===== config.mk =====
export PLATFORM = asap7
export DESIGN_NAME = bitonic_sort_pipe_flat
export DESIGN_NICKNAME = d
export VERILOG_FILES = /design/src/rtl/bitonic_sort_pipe_if.sv /design/src/rtl/bitonic_sort_pipe.sv /design/src/flat_wrapper.sv
export SDC_FILE = /design/constraint.sdc
export NUM_CORES = 1
export LEC_CHECK = 0
export ABC_CLOCK_PERIOD_IN_PS = 3650
export BUFFER_PORTS_ARGS = -buffer_cell BUFx2_ASAP7_75t_R
export CAP_MARGIN = 20
export CORE_AREA = 0.5 0.5 30.6 30.8
export CORNER = WC
export CTS_CLUSTER_SIZE = 14
export DETAILED_ROUTE_END_ITERATION = 6
export DIE_AREA = 0 0 31.1 31.3
export PLACE_DENSITY = 0.65
export SKIP_LAST_GASP = 1
export SYNTH_ARGS = -nofsm -noshare
export SYNTH_HDL_FRONTEND = slang
export SYNTH_SLANG_ARGS = --single-unit

===== constraint.sdc =====
# times in ps, capacitances in fF
create_clock -name clk -period 3650 [get_ports clk]
set_clock_uncertainty 20 [all_clocks]
set_input_delay 730 -clock clk [delete_from_list [all_inputs] [get_ports clk]]
set_output_delay 730 -clock clk [all_outputs]
set_load 2 [all_outputs]

===== src/rtl/bitonic_sort_pipe_if.sv =====
`default_nettype none
// ============================================================================
// Module   : bitonic_sort_pipe_if
// Brief    : Input/output vector handshake bundle for bitonic_sort_pipe.
// Revision : 1.0
// ============================================================================
interface bitonic_sort_pipe_if #(
    parameter int LOG_N  = 3,
    parameter int DATA_W = 7,
    parameter int TAG_W  = 3
);
    localparam int c_n = 1 << LOG_N;

    logic                  in_valid;
    logic                  in_ready;
    logic                  in_desc;
    logic [c_n*DATA_W-1:0] in_key;
    logic [c_n*TAG_W-1:0]  in_tag;
    logic                  out_valid;
    logic                  out_ready;
    logic                  out_desc;
    logic [c_n*DATA_W-1:0] out_key;
    logic [c_n*TAG_W-1:0]  out_tag;

    modport master (
        output in_valid, in_desc, in_key, in_tag, out_ready,
        input  in_ready, out_valid, out_desc, out_key, out_tag
    );

    modport slave (
        input  in_valid, in_desc, in_key, in_tag, out_ready,
        output in_ready, out_valid, out_desc, out_key, out_tag
    );
endinterface
`default_nettype wire


===== src/rtl/bitonic_sort_pipe.sv =====
`default_nettype none
// ============================================================================
// Module   : bitonic_sort_pipe
// Brief    : Pipelined bitonic sorter of 2^LOG_N {key,tag} pairs, one merge
//            phase per stage, valid/ready with bubble collapsing.
// Revision : 1.0
// ============================================================================
module bitonic_sort_pipe #(
    parameter int LOG_N  = 3,
    parameter int DATA_W = 7,
    parameter int TAG_W  = 3
) (
    input  wire logic          clk,
    input  wire logic          rst_n,
    bitonic_sort_pipe_if.slave bus
);
    localparam int c_n  = 1 << LOG_N;
    localparam int c_ew = DATA_W + TAG_W;
    localparam int c_vw = c_n * c_ew;

    // Index 0 is the input vector; index k is the stage-k register.
    logic [c_vw-1:0]  w_data [LOG_N+1];
    logic [LOG_N:0]   w_v;
    logic [LOG_N:0]   w_desc;
    logic [LOG_N-1:0] w_adv;

    assign w_v[0]        = bus.in_valid;
    assign w_desc[0]     = bus.in_desc;
    assign bus.in_ready  = w_adv[0];
    assign bus.out_valid = w_v[LOG_N];
    assign bus.out_desc  = w_desc[LOG_N];

    for (genvar gi = 0; gi < c_n; gi++) begin : g_elem
        // Tag sits in the low bits so an unsigned compare orders {key, tag}.
        assign w_data[0][gi*c_ew +: c_ew] =
            {bus.in_key[gi*DATA_W +: DATA_W], bus.in_tag[gi*TAG_W +: TAG_W]};
        assign bus.out_key[gi*DATA_W +: DATA_W] = w_data[LOG_N][gi*c_ew+TAG_W +: DATA_W];
        assign bus.out_tag[gi*TAG_W +: TAG_W]   = w_data[LOG_N][gi*c_ew +: TAG_W];
    end

    always_comb begin
        w_adv[LOG_N-1] = !w_v[LOG_N] || bus.out_ready;
        for (int k = LOG_N - 2; k >= 0; k--) begin
            w_adv[k] = !w_v[k+1] || w_adv[k+1];
        end
    end

    for (genvar gs = 0; gs < LOG_N; gs++) begin : g_stage
        logic [c_vw-1:0] w_net;
        logic [c_vw-1:0] r_data;
        logic            r_v;
        logic            r_desc;

        // Merge phase gs+1: layers of distance 2^gs down to 1.
        always_comb begin
            logic [c_ew-1:0] a;
            logic [c_ew-1:0] b;
            logic            up;
            w_net = w_data[gs];
            a     = '0;
            b     = '0;
            up    = 1'b1;
            for (int j = gs; j >= 0; j--) begin
                for (int i = 0; i < c_n; i++) begin
                    if ((i & (1 << j)) == 0) begin
                        a  = w_net[i*c_ew +: c_ew];
                        b  = w_net[(i + (1 << j))*c_ew +: c_ew];
                        // Inner phases alternate direction per run to form bitonic runs.
                        up = (gs == LOG_N - 1) ? !w_desc[gs]
                                               : (((i >> (gs + 1)) & 1) == 0);
                        if (up ? (a > b) : (a < b)) begin
                            w_net[i*c_ew +: c_ew]              = b;
                            w_net[(i + (1 << j))*c_ew +: c_ew] = a;
                        end
                    end
                end
            end
        end

        always_ff @(posedge clk or negedge rst_n) begin
            if (!rst_n) begin
                r_v    <= 1'b0;
                r_desc <= 1'b0;
                r_data <= '0;
            end else if (w_adv[gs]) begin
                r_v <= w_v[gs];
                if (w_v[gs]) begin
                    r_data <= w_net;
                    r_desc <= w_desc[gs];
                end
            end
        end

        assign w_data[gs+1] = r_data;
        assign w_v[gs+1]    = r_v;
        assign w_desc[gs+1] = r_desc;
    end
endmodule
`default_nettype wire


===== src/flat_wrapper.sv =====
// flat-port wrapper written by rule: the top's interface ports become plain ports
module bitonic_sort_pipe_flat 
#(
    parameter int LOG_N  = 3,
    parameter int DATA_W = 7,
    parameter int TAG_W  = 3
)
  (clk, rst_n, bus_in_valid, bus_in_desc, bus_in_key, bus_in_tag, bus_out_ready, bus_in_ready, bus_out_valid, bus_out_desc, bus_out_key, bus_out_tag);
  bitonic_sort_pipe_if #(.LOG_N(LOG_N), .DATA_W(DATA_W), .TAG_W(TAG_W)) bus_i ();
  input  wire logic clk;
  input  wire logic rst_n;
  input wire logic [$bits(bus_i.in_valid)-1:0] bus_in_valid;
  input wire logic [$bits(bus_i.in_desc)-1:0] bus_in_desc;
  input wire logic [$bits(bus_i.in_key)-1:0] bus_in_key;
  input wire logic [$bits(bus_i.in_tag)-1:0] bus_in_tag;
  input wire logic [$bits(bus_i.out_ready)-1:0] bus_out_ready;
  output wire logic [$bits(bus_i.in_ready)-1:0] bus_in_ready;
  output wire logic [$bits(bus_i.out_valid)-1:0] bus_out_valid;
  output wire logic [$bits(bus_i.out_desc)-1:0] bus_out_desc;
  output wire logic [$bits(bus_i.out_key)-1:0] bus_out_key;
  output wire logic [$bits(bus_i.out_tag)-1:0] bus_out_tag;
  assign bus_i.in_valid = bus_in_valid;
  assign bus_i.in_desc = bus_in_desc;
  assign bus_i.in_key = bus_in_key;
  assign bus_i.in_tag = bus_in_tag;
  assign bus_i.out_ready = bus_out_ready;
  assign bus_in_ready = bus_i.in_ready;
  assign bus_out_valid = bus_i.out_valid;
  assign bus_out_desc = bus_i.out_desc;
  assign bus_out_key = bus_i.out_key;
  assign bus_out_tag = bus_i.out_tag;
  bitonic_sort_pipe #(.LOG_N(LOG_N), .DATA_W(DATA_W), .TAG_W(TAG_W)) u_core (.clk(clk), .rst_n(rst_n), .bus(bus_i));
endmodule

## After elaboration in Yosys (flattened, before gate mapping)

Cells that the tools add are included.

- Magnitude comparators: 36
- Muxes and demuxes: 48
- Reduce and logical (&&, ||, !) cells: 9

Operators with widths:

| operator | count |
|---|---|
| two-way mux 10 bit | 24 |
| two-way mux 20 bit | 12 |
| greater-than comparator 10 bit | 18 |
| < comparator 10 bit | 18 |
| two-way mux 1 bit | 12 |
| AND reduction 2 bit | 3 |
| zero test 1 bit | 3 |
| logical OR 1 bit | 3 |

- Register bits after elaboration: 246
- Output and inout bits: 83
- Logic and storage cells: 102
- Bits of input ports: 85

## Depth between registers and ports, before layout

Gate-level depths: netlist (run 1).

- Word-level depth: 9
- Depth in mapped cells: 28

## Worst setup path after synthesis (run 1)

No wires, ideal clock.

- Path kind: in2out
- Start point: in bus_out_ready
- End point: out bus_in_ready
- Path buffers: 0
- Stages: 3
- Data arrival time: 838.9 ps
- Data required time: 2,900.0 ps
- Slack: 2,061.1 ps
- Cells stage by stage: NOR2x1 AND2x2 NAND2x1

- Word-level cells in the longest chain between the ends: 3

Ends and longest elaborated chain:

| what | RTL line | text |
|---|---|---|
| start: declaration | flat_wrapper.sv:16 | `input wire logic [$bits(bus_i.out_ready)-1:0] bus_out_ready;` |
| logical OR 1 bit | bitonic_sort_pipe.sv:42 | `w_adv[LOG_N-1] = !w_v[LOG_N] \|\| bus.out_ready;` |
| logical OR 1 bit (2 in series) | bitonic_sort_pipe.sv:44 | `w_adv[k] = !w_v[k+1] \|\| w_adv[k+1];` |
| end: declaration | flat_wrapper.sv:17 | `output wire logic [$bits(bus_i.in_ready)-1:0] bus_in_ready;` |

No other way between the ends.

## Final worst setup path (run 1)

- Start point: reg u_core.g_stage[1].r_data[27]
- End point: reg u_core.g_stage[2].r_data[10]

- Word-level cells in the longest chain between the ends: 9

Ends and longest elaborated chain:

| what | RTL line | text |
|---|---|---|
| start: declaration | bitonic_sort_pipe.sv:50 | `logic [c_vw-1:0] r_data;` |
| start signal: assignment | bitonic_sort_pipe.sv:88 | `r_data <= w_net;` |
| greater-than comparator 10 bit / < comparator 10 bit (equally long branches) | bitonic_sort_pipe.sv:71 | `if (up ? (a > b) : (a < b)) begin` |
| two-way mux 1 bit | bitonic_sort_pipe.sv:71 |  |
| two-way mux 10 bit * | bitonic_sort_pipe.sv:71 |  |
| greater-than comparator 10 bit / < comparator 10 bit (equally long branches) | bitonic_sort_pipe.sv:71 |  |
| two-way mux 1 bit | bitonic_sort_pipe.sv:71 |  |
| two-way mux 10 bit * | bitonic_sort_pipe.sv:71 |  |
| greater-than comparator 10 bit / < comparator 10 bit (equally long branches) | bitonic_sort_pipe.sv:71 |  |
| two-way mux 1 bit | bitonic_sort_pipe.sv:71 |  |
| two-way mux 20 bit * | bitonic_sort_pipe.sv:71 |  |
| end signal: assignment | bitonic_sort_pipe.sv:88 |  |
| end: declaration | bitonic_sort_pipe.sv:50 |  |

Every way passes the cells marked *; elsewhere a longest branch is shown, timed or not.
A chain may end at the register's enable or synchronous reset.

==> results of run 1 <==
[registers in the layout, summed over array words and instances, names as in the netlist]
| register | count |
|---|---|
| u_core.g_stage.r_data | 240 |
| u_core.bus.out_valid | 1 |
| u_core.g_stage.r_desc | 2 |
| u_core.g_stage.r_v | 2 |
| u_core.bus.out_desc | 1 |
[metal layers]
metal / up-vias / wire [um] / GRT usage
M7: - / 0 / 0
M4: 144 / 771 / 0.0166
M5: 0 / 168 / 0.0130
M1: 11400 / - / -
M6: 0 / 0 / 0
M2: 17200 / 3830 / 0.286
M3: 1714 / 4720 / 0.233
[kinds of logic after synthesis]
| logic type | count (synthesis) | share of synthesized area |
|---|---|---|
| flip-flops | 246 | 0.231 |
| other | 1 | 0.000109 |
| adder cells (fa/ha/maj) | 65 | 0.0212 |
| XOR/XNOR | 161 | 0.0641 |
| AND/OR/NAND/NOR | 1018 | 0.237 |
| buffers and inverters | 620 | 0.101 |
| AO/OA/AOI/OAI | 1060 | 0.345 |
[cell usage in the layout (no fill, tap or decap), types with 5 or more instances in the layout]
| cell type | Yosys | final |
|---|---|---|
| AND2x2 | 94 | 94 |
| XOR2x2 | 58 | 58 |
| INVx1 | 293 | 292 |
| OR4x1 | 35 | 35 |
| OAI22x1 | 30 | 30 |
| OR5x1 | 28 | 28 |
| NAND2x1 | 326 | 326 |
| BUFx8 | 0 | 5 |
| OA221x2 | 30 | 30 |
| AND5x1 | 48 | 48 |
| OAI21x1 | 32 | 32 |
| AO221x1 | 50 | 50 |
| AO22x1 | 39 | 39 |
| NOR3x1 | 9 | 9 |
| NAND3x1 | 33 | 33 |
| BUFx2 | 212 | 181 |
| AOI21x1 | 134 | 134 |
| OA21x2 | 161 | 161 |
| AO21x1 | 168 | 167 |
| DFFASRHQNx1 | 246 | 246 |
| AOI22x1 | 20 | 20 |
| AO31x2 | 37 | 37 |
| AOI211x1 | 15 | 15 |
| OR2x2 | 79 | 79 |
| MAJx2 | 65 | 65 |
| AND3x1 | 120 | 120 |
| OR3x1 | 176 | 176 |
| AND4x1 | 22 | 22 |
| XNOR2x2 | 101 | 101 |
| OA22x2 | 8 | 8 |
| NOR2x1 | 41 | 41 |
| OA211x2 | 220 | 220 |
| AO32x1 | 7 | 7 |
| OA31x2 | 58 | 58 |
| AOI221x1 | 45 | 45 |
| BUFx16f | 0 | 18 |
| BUFx5 | 2 | 7 |
| TIEHIx1 | 1 | 246 |
[area by class of cell]
cell class / count / area, um^2 / share of cell area
Timing Repair Buffer: 192 / 14.6 / 0.0351
Sequential cell: 246 / 93.3 / 0.224
Tap cell: 281 / 8.19 / 0.0197
Tie cell: 246 / 10.8 / 0.0259
Clock buffer: 22 / 6.47 / 0.0156
Multi-Input combinational cell: 2304 / 269 / 0.648
Inverter: 293 / 12.8 / 0.0309
Clock inverter: 2 / 0.219 / 0.000526
[critical path, delay by kind of cell (launching register included)]
family,cells,cell delay (ps)
and+or+nand+nor,10,896
AOI/OAI and AO/OA,6,456
DFF,1,140
xor gates and xnor gates,2,123
buffers and inverters,1,69
[stage by stage]
step / cell area [um^2] / setup slack, ps / hold WS, ps / utilization / std cells
detailed placement: 409 / 1924 / 69.3 / 0.450 / 3562
finish: 415 / 1892 / 68.9 / 0.458 / 3586
global placement: 409 / 1941 / 67.9 / 0.450 / 3562
CTS: 415 / 1925 / 69.1 / 0.458 / 3586
floorplan: 414 / 2061 / 64.2 / - / 3416
global route: 415 / 1847 / 74.0 / 0.458 / 3586
[how the worst min path moves through the flow]
stage | endpoint | slack, ps
finish | u_core.g_stage[0].r_data[51] | 69
global route | u_core.g_stage[0].r_data[51] | 74
CTS | u_core.g_stage[0].r_data[51] | 69
detailed placement | u_core.g_stage[0].r_data[51] | 69
global placement | u_core.g_stage[0].r_data[51] | 68
floorplan | u_core.g_stage[0].r_data[51] | 64
==> flow_summary.toml, run 1 <==
[placement]
gp_congestion = 0.605
port_buffers = 167
hpwl_um = 7360

[critical_path]
endpoint = "u_core.g_stage[2].r_data[10]"
reg2reg_depth = 19
cp_max_fo = 25
timing.rr.start = "u_core.g_stage[1].r_data[27]"
max_stage_delay_ps = 164
required_ps = 3730
startpoint = "u_core.g_stage[1].r_data[27]"
arrival_ps = 1837
crit_type = "reg -> reg"
critPathLaunchType = "register"
reg2reg_to = "u_core.g_stage[2].r_data[10]"
endpoint_kind = "register"
slowest_stage = "NOR2x1"
r2r_slack_ps = 1892
worstPathCellList = "XOR2x1 > OR4x1 > OR5x1 > BUFx2 > NAND2x1 > AO31x2 > AOI221x1 > OR2x2 > AND5x1 > AO31x2 > NOR2x1 > NOR2x1 > AOI21x1 > XNOR2x2 > AND5x1 > OA21x2 > OR4x1 > NAND2x1 > OA211x2"

[clock_tree]
clk_latency_ps = 136
numCtsBuffers = 21
clockBufferDepth = 3
clock_sinks = 246
htree_num_levels = 1
cts_setup_buffers = 0
post_cts_resized = 0
ctsHoldBuffers = 0
root_buffer = "BUFx8"
cts_tree = "built"
clk_pin_slew_worst_paths_ps = 18

[route]
post_drt_wl_per_cell_um = 2.65
drtIter0Drc = 911
viasPerCell = 8.50
ant_nets = 0
drc_errors = 0
wl_um = 9490
via_count = 30500
dr.pass1.iters = 5

[synthesis]
yosys.area.top_type = "DFFASRHQNx1"
synth_warnings = 1
seq_area_frac_synth = 0.231
synth_cell_types = 50
yosys_register_bits = 246
syn_inst = 3171
synth_most_common_cell = "NAND2x1"
synth_area_um2 = 403
synthTopCellsByArea = "DFFASRHQNx1 23%, NAND2x1 7.1%, OA211x2 6.4%"
syn_area_per_cell_um2 = 0.127
yosysTopAreaCellShare = 0.231
yosys_most_used_dff = "DFFASRHQNx1"
yosys-top-cells-count = "326 x NAND2x1, 293 x INVx1, 246 x DFFASRHQNx1, 220 x OA211x2, 212 x BUFx2"
async_flop_share = 1.00

[floorplan]
die_width_um = 31.1
core-area_um2 = 908
num_io_pins = 168
rows = 112
die_h_um = 31.3
dieArea_um2 = 973
initial_core_util = 0.444

[global_routing]
track_usage = 0.113
grt_pass1_vias = 25400
grt_pass1_wl_um = 14200
grt_overflow = 0
grt_start_max_net_pins = 84

[timing]
finalHoldViolCount = 0
tightest_slew_ps = 266
period_share = 0.482
maxSlewHeadroom = 0.170
max_freq_ghz = 0.569
finalSetupViolations = 0
grt_setup_unrepaired = "false"
tns_ps = 0
layout_min_cycle_time_ps = 1758
slew_violations = 0

[finish]
n_fill_cell = 4741
diodes = 0
area_delta_synth_final_pct = 3.08
nets = 3389
drive_gt1_frac = 0.346

[outcome]
outcome = "complete, no violations"

[min_path]
min_path_type = "reg -> reg"
worstHoldStart = "u_core.g_stage[0].r_data[51]"
holdPathStages = 1

[flow_run]
maxCapViolations = 0
Power of run 1 is not shown: default switching activity piles up to over one toggle a cycle in this logic, so the estimate is an artifact.
==> inputs of run 2 (changes only) <==
--- a/config.mk
+++ b/config.mk
@@ -5,7 +5,7 @@
 export SDC_FILE = /design/constraint.sdc
 export NUM_CORES = 1
 export LEC_CHECK = 0
-export ABC_CLOCK_PERIOD_IN_PS = 3650
+export ABC_CLOCK_PERIOD_IN_PS = 1440
 export BUFFER_PORTS_ARGS = -buffer_cell BUFx2_ASAP7_75t_R
 export CAP_MARGIN = 20
 export CORE_AREA = 0.5 0.5 30.6 30.8
@@ -13,7 +13,7 @@
 export CTS_CLUSTER_SIZE = 14
 export DETAILED_ROUTE_END_ITERATION = 6
 export DIE_AREA = 0 0 31.1 31.3
-export PLACE_DENSITY = 0.65
+export PLACE_DENSITY = 0.68
 export SKIP_LAST_GASP = 1
 export SYNTH_ARGS = -nofsm -noshare
 export SYNTH_HDL_FRONTEND = slang
==> constraint.sdc (replaced) <==
# times in ps, capacitances in fF
create_clock -name clk -period 1440 [get_ports clk]
set_clock_uncertainty 20 [all_clocks]
set_input_delay 288 -clock clk [delete_from_list [all_inputs] [get_ports clk]]
set_output_delay 288 -clock clk [all_outputs]
set_load 2 [all_outputs]
==> run 2 against run 1 <==
  * Sequential share of layout area decreased by 0.46 points
  * Flip-flop and latch count unchanged
  * Critical path depth increased by 1
  * Worst hold slack improved by 2.5 ps
  * Non-clock buffer count increased by 110
  * First-iteration DRC count increased by 9.7%
  * Register-to-register slack got worse by 1900 ps
  * Global-route usage about the same
  * Critical path type unchanged
  * Critical endpoint is now u_core.g_stage[2].r_data[42]
  * Largest cell class unchanged
  * Highest routed layer unchanged
==> flow_summary.toml, run 2 (synthesis gave the netlist of run 1 again) <==
[outcome]
outcome = "complete, no violations"

[finish]
reg.largest.list = "u_core.g_stage.r_data (240), u_core.g_stage.r_desc (2), u_core.g_stage.r_v (2)"
final_cell_mix = "325 x NAND2x1, 292 x INVx1, 281 x BUFx2"
n_fill_cell = 4655
largest_register_ffs = 240
drive_gt1_frac = 0.369
mostFrequentLayoutCell = "NAND2x1"
regMostFlops = "u_core.g_stage.r_data"
diodes = 0
nets = 3499
area_delta_synth_final_pct = 5.23

[route]
via_count = 30900
wl_m3_um = 4710
dr.pass1.iters = 4
ant_nets = 0
viasPerCell = 8.35
post_drt_wl_per_cell_um = 2.57
drtIter0Drc = 999
wl_m2_um = 3700
wl_m4_um = 894
drc_errors = 0
wl_um = 9510

[clock_tree]
numCtsBuffers = 21
clock_sinks = 246
root_buffer = "BUFx8"
clk_latency_ps = 136
htree_num_levels = 1
clockBufferDepth = 3
ctsHoldBuffers = 0
cts_tree = "built"
clk_pin_slew_worst_paths_ps = 19

[floorplan]
die_width_um = 31.1
core-area_um2 = 908
die_h_um = 31.3
initial_core_util = 0.444
dieArea_um2 = 973
rows = 112
num_io_pins = 168

[min_path]
min_path_type = "reg -> reg"
worstHoldStart = "u_core.g_stage[0].r_data[64]"

[placement]
port_buffers = 167
hpwl_um = 7550
gp_congestion = 0.621

[timing]
maxSlewHeadroom = 0.0887
layout_min_cycle_time_ps = 1409
grt_setup_unrepaired = "false"
tightest_slew_ps = 292
finalSetupViolations = 0
period_share = 0.979
max_freq_ghz = 0.710
finalHoldViolCount = 0
slew_violations = 0
tns_ps = 0
hold_ws_ps = 71.5

[critical_path]
path_common_cell = "OR4x1"
cp.buffers_inverters = 2
reg2reg_depth = 20
reg2reg_to = "u_core.g_stage[2].r_data[42]"
endpoint = "u_core.g_stage[2].r_data[42]"
required_ps = 1540
max_stage_delay_ps = 119
slowest_stage = "DFFASRHQNx1"
cp_max_fo = 19
critical_path.top_delay_family = "simple AND/OR/NAND/NOR gates"
timing.rr.start = "u_core.g_stage[1].r_data[29]"
arrival_ps = 1509
r2r_slack_ps = 31
worstPathCellList = "XOR2x2 > OR4x1 > OR4x2 > OR2x2 > AO31x2 > BUFx2 > AO221x1 > XOR2x2 > AND4x1 > OA21x2 > OR4x1 > AND2x4 > AO21x1 > XNOR2x2 > OR4x1 > OR4x1 > OA211x2 > BUFx2 > OR3x1 > OA211x2"
startpoint = "u_core.g_stage[1].r_data[29]"
critPathLaunchType = "register"
cp.depth = 20
crit_type = "reg -> reg"
endpoint_kind = "register"

[flow_run]
maxCapViolations = 0

[global_routing]
grt_pass1_vias = 25800
grt_overflow = 0
track_usage = 0.113
grt_pass1_wl_um = 14200
grt_start_max_net_pins = 82
[run 2: cell count changes in the layout (fill, tap and decap cells not counted), sizes merged]
cell and change:
INV -1, BUF +112
[run 2: metrics by stage]
step	instances	instance area [um^2]	utilization	worst slack (ps)
3_3_place_gp	3657	416	0.458	17.6
3_5_place_dp	3657	416	0.458	4.47
4_1_cts	3682	423	0.465	1.88
2_1_floorplan	3416	414	-	121
6_report	3697	424	0.467	30.9
5_1_grt	3697	424	0.467	1.46
[run 2: layer usage]
metal / vias up / track usage / part of all wire
M1: 11600 / - / -
M2: 17200 / 0.284 / 0.39
M3: 1887 / 0.234 / 0.50
M4: 142 / 0.0174 / 0.094
M5: 0 / 0.0145 / 0.021
M6: 0 / 0 / 0
M7: - / 0 / 0
[run 2: worst register-to-register path, stage delays in order, from the launching register on]
cell	delay, ps
DFFASRHQNx1	119
XOR2x2	58
OR4x1	75
OR4x2	81
OR2x2	65
AO31x2	63
BUFx2	50
AO221x1	68
XOR2x2	59
AND4x1	65
OA21x2	44
OR4x1	55
AND2x4	69
AO21x1	66
XNOR2x2	68
OR4x1	67
OR4x1	58
OA211x2	76
BUFx2	65
OR3x1	52
OA211x2	56
[run 2: cell type report]
| cell class | count | area, um^2 | area share |
|---|---|---|---|
| Clock buffer | 24 | 6.75 | 0.0159 |
| Clock inverter | 1 | 0.146 | 0.000344 |
| Inverter | 293 | 12.8 | 0.0303 |
| Multi-Input combinational cell | 2304 | 269 | 0.635 |
| Sequential cell | 246 | 93.3 | 0.220 |
| Tap cell | 281 | 8.19 | 0.0193 |
| Tie cell | 246 | 10.8 | 0.0254 |
| Timing Repair Buffer | 302 | 22.8 | 0.0538 |
[run 2: worst min path at each step]
stage,end,slack [ps],depth (start not counted)
after floorplan,u_core.g_stage[0].r_data[51],64,1
after global placement,u_core.g_stage[0].r_data[64],69,1
after detailed placement,u_core.g_stage[0].r_data[64],71,1
after CTS,u_core.g_stage[0].r_data[64],71,1
after global routing,u_core.g_stage[0].r_data[51],74,1
final,u_core.g_stage[0].r_data[64],71,1
[run 2: timing repair]
item | 4_1_cts | 5_1_grt
setup endpoints to repair | 0 | 80
setup buffers | 0 | 15
gates resized for setup | 0 | 9
Power of run 2 is left out for the same reason.
==> inputs of run 3 (changes only) <==
--- a/config.mk
+++ b/config.mk
@@ -13,7 +13,7 @@
 export CTS_CLUSTER_SIZE = 14
 export DETAILED_ROUTE_END_ITERATION = 6
 export DIE_AREA = 0 0 31.1 31.3
-export PLACE_DENSITY = 0.68
+export PLACE_DENSITY = 0.78
 export SKIP_LAST_GASP = 1
 export SYNTH_ARGS = -nofsm -noshare
 export SYNTH_HDL_FRONTEND = slang
==> run 3 against run 2 <==
  * Register-to-register slack got worse by 6 ps
  * Sequential share of layout area about the same
  * Utilization decreased by 0.069 points
  * Global-route usage decreased by 0.24 points
  * Via count increased by 1.6%
  * Flip-flop and latch count unchanged
  * Maximum frequency decreased by 0.41%
  * Critical endpoint is now u_core.g_stage[2].r_data[48]
==> flow_summary.toml, run 3 (synthesis gave the netlist of run 1 again) <==
[outcome]
outcome = "complete, no violations"

[finish]
drive_gt1_frac = 0.367
diodes = 0
nets = 3483
final_cell_mix = "324 x NAND2x1, 292 x INVx1, 267 x BUFx2"
regMostFlops = "u_core.g_stage.r_data"
mostFrequentLayoutCell = "NAND2x1"
largest_register_ffs = 240
area_delta_synth_final_pct = 5.08
n_fill_cell = 4376
reg.largest.list = "u_core.g_stage.r_data (240), u_core.g_stage.r_desc (2), u_core.g_stage.r_v (2)"

[timing]
maxSlewHeadroom = 0.168
finalSetupViolations = 0
finalHoldViolCount = 0
max_freq_ghz = 0.707
grt_setup_unrepaired = "false"
period_share = 0.983
layout_min_cycle_time_ps = 1415
tightest_slew_ps = 266
slew_violations = 0
tns_ps = 0

[floorplan]
initial_core_util = 0.444
die_h_um = 31.3
rows = 112
num_io_pins = 168
die_width_um = 31.1
core-area_um2 = 908
dieArea_um2 = 973

[critical_path]
arrival_ps = 1515
path_common_cell = "OR4x1"
r2r_slack_ps = 25
cp_max_fo = 20
worstPathCellList = "XOR2x2 > OR4x1 > OR4x2 > OR2x2 > BUFx2 > AND3x1 > OA221x2 > XNOR2x2 > OR4x1 > NOR3x1 > OR4x2 > AND2x4 > AO21x1 > XNOR2x2 > OR4x1 > OR4x1 > OA211x2 > BUFx2 > OR3x1 > OA211x2"
crit_type = "reg -> reg"
endpoint_kind = "register"
reg2reg_depth = 20
slowest_stage = "DFFASRHQNx1"
critPathLaunchType = "register"
required_ps = 1540
max_stage_delay_ps = 119

[placement]
hpwl_um = 7340
gp_congestion = 0.631
port_buffers = 167

[clock_tree]
numCtsBuffers = 21
clk_latency_ps = 134
htree_num_levels = 1
clockBufferDepth = 3
cts_tree = "built"
root_buffer = "BUFx8"
clk_pin_slew_worst_paths_ps = 18
clock_sinks = 246
ctsHoldBuffers = 0

[route]
dr.pass1.iters = 6
ant_nets = 0
viasPerCell = 8.52
wl_m2_um = 3480
drc_errors = 0
post_drt_wl_per_cell_um = 2.54
drtIter0Drc = 1096
wl_um = 9350
wl_m4_um = 1120
wl_m3_um = 4530
via_count = 31400

[global_routing]
grt_pass1_wl_um = 14100
grt_start_max_net_pins = 82
grt_pass1_vias = 26200
track_usage = 0.111
grt_overflow = 0

[min_path]
min_path_type = "reg -> reg"
holdPathStages = 1

[flow_run]
maxCapViolations = 0
[run 3: area by class of cell]
class	count	area [um^2]	share of cell area
multi-input combinational	2306	270	0.638
timing repair buffer	284	21.5	0.0507
inverter	293	12.8	0.0303
sequential	246	93.3	0.220
tie	246	10.8	0.0254
clock inverter	1	0.146	0.000344
clock buffer	23	6.71	0.0158
tap	281	8.19	0.0193
[run 3: critical path, delay by kind of cell, from the launching register on]
kind                   cells  cell delay [ps]
buffers and inverters      2              126
AND/OR/NAND/NOR           11              690
AO/OA/AOI/OAI              4              262
flip-flops                 1              119
XOR/XNOR                   3              173
[run 3: metal layers]
layer,track usage,up-vias,share of wire
M6,0,0,0
M1,-,11600,-
M4,0.0218,153,0.12
M5,0.0171,2,0.024
M7,0,-,0
M3,0.222,2373,0.48
M2,0.279,17200,0.37
[run 3: repair_timing]
| item | 4_1_cts | 5_1_grt |
|---|---|---|
| gates resized for setup | 0 | 12 |
| setup endpoints to repair | 0 | 80 |
| endpoints found under the hold margin | 0 | 0 |
| setup buffers | 0 | 7 |
[run 3: final timing paths]
| kind | start | endpoint |
|---|---|---|
| setup / recovery | u_core.g_stage[1].r_data[29] | u_core.g_stage[2].r_data[48] |
| hold / removal | u_core.g_stage[0].r_data[64] | u_core.g_stage[0].r_data[64] |
| setup reg to reg | u_core.g_stage[1].r_data[29] | u_core.g_stage[2].r_data[48] |
| hold reg to reg | u_core.g_stage[0].r_data[64] | u_core.g_stage[0].r_data[64] |
| max in group asynchronous | rst_n | u_core.g_stage[1].r_data[11] |
| min in group asynchronous | rst_n | u_core.g_stage[2].r_data[55] |
[run 3: through the flow]
step	cell area (um^2)	std cells	worst slack, ps	util	hold WS [ps]
detailed placement	415	3647	5.97	0.457	72.0
global route	423	3680	0.253	0.466	78.6
finish	423	3680	25.1	0.466	72.9
global placement	415	3647	22.3	0.457	68.4
floorplan	414	3416	121	-	64.2
CTS	422	3671	2.33	0.465	71.9
Power of run 3 is left out for the same reason.
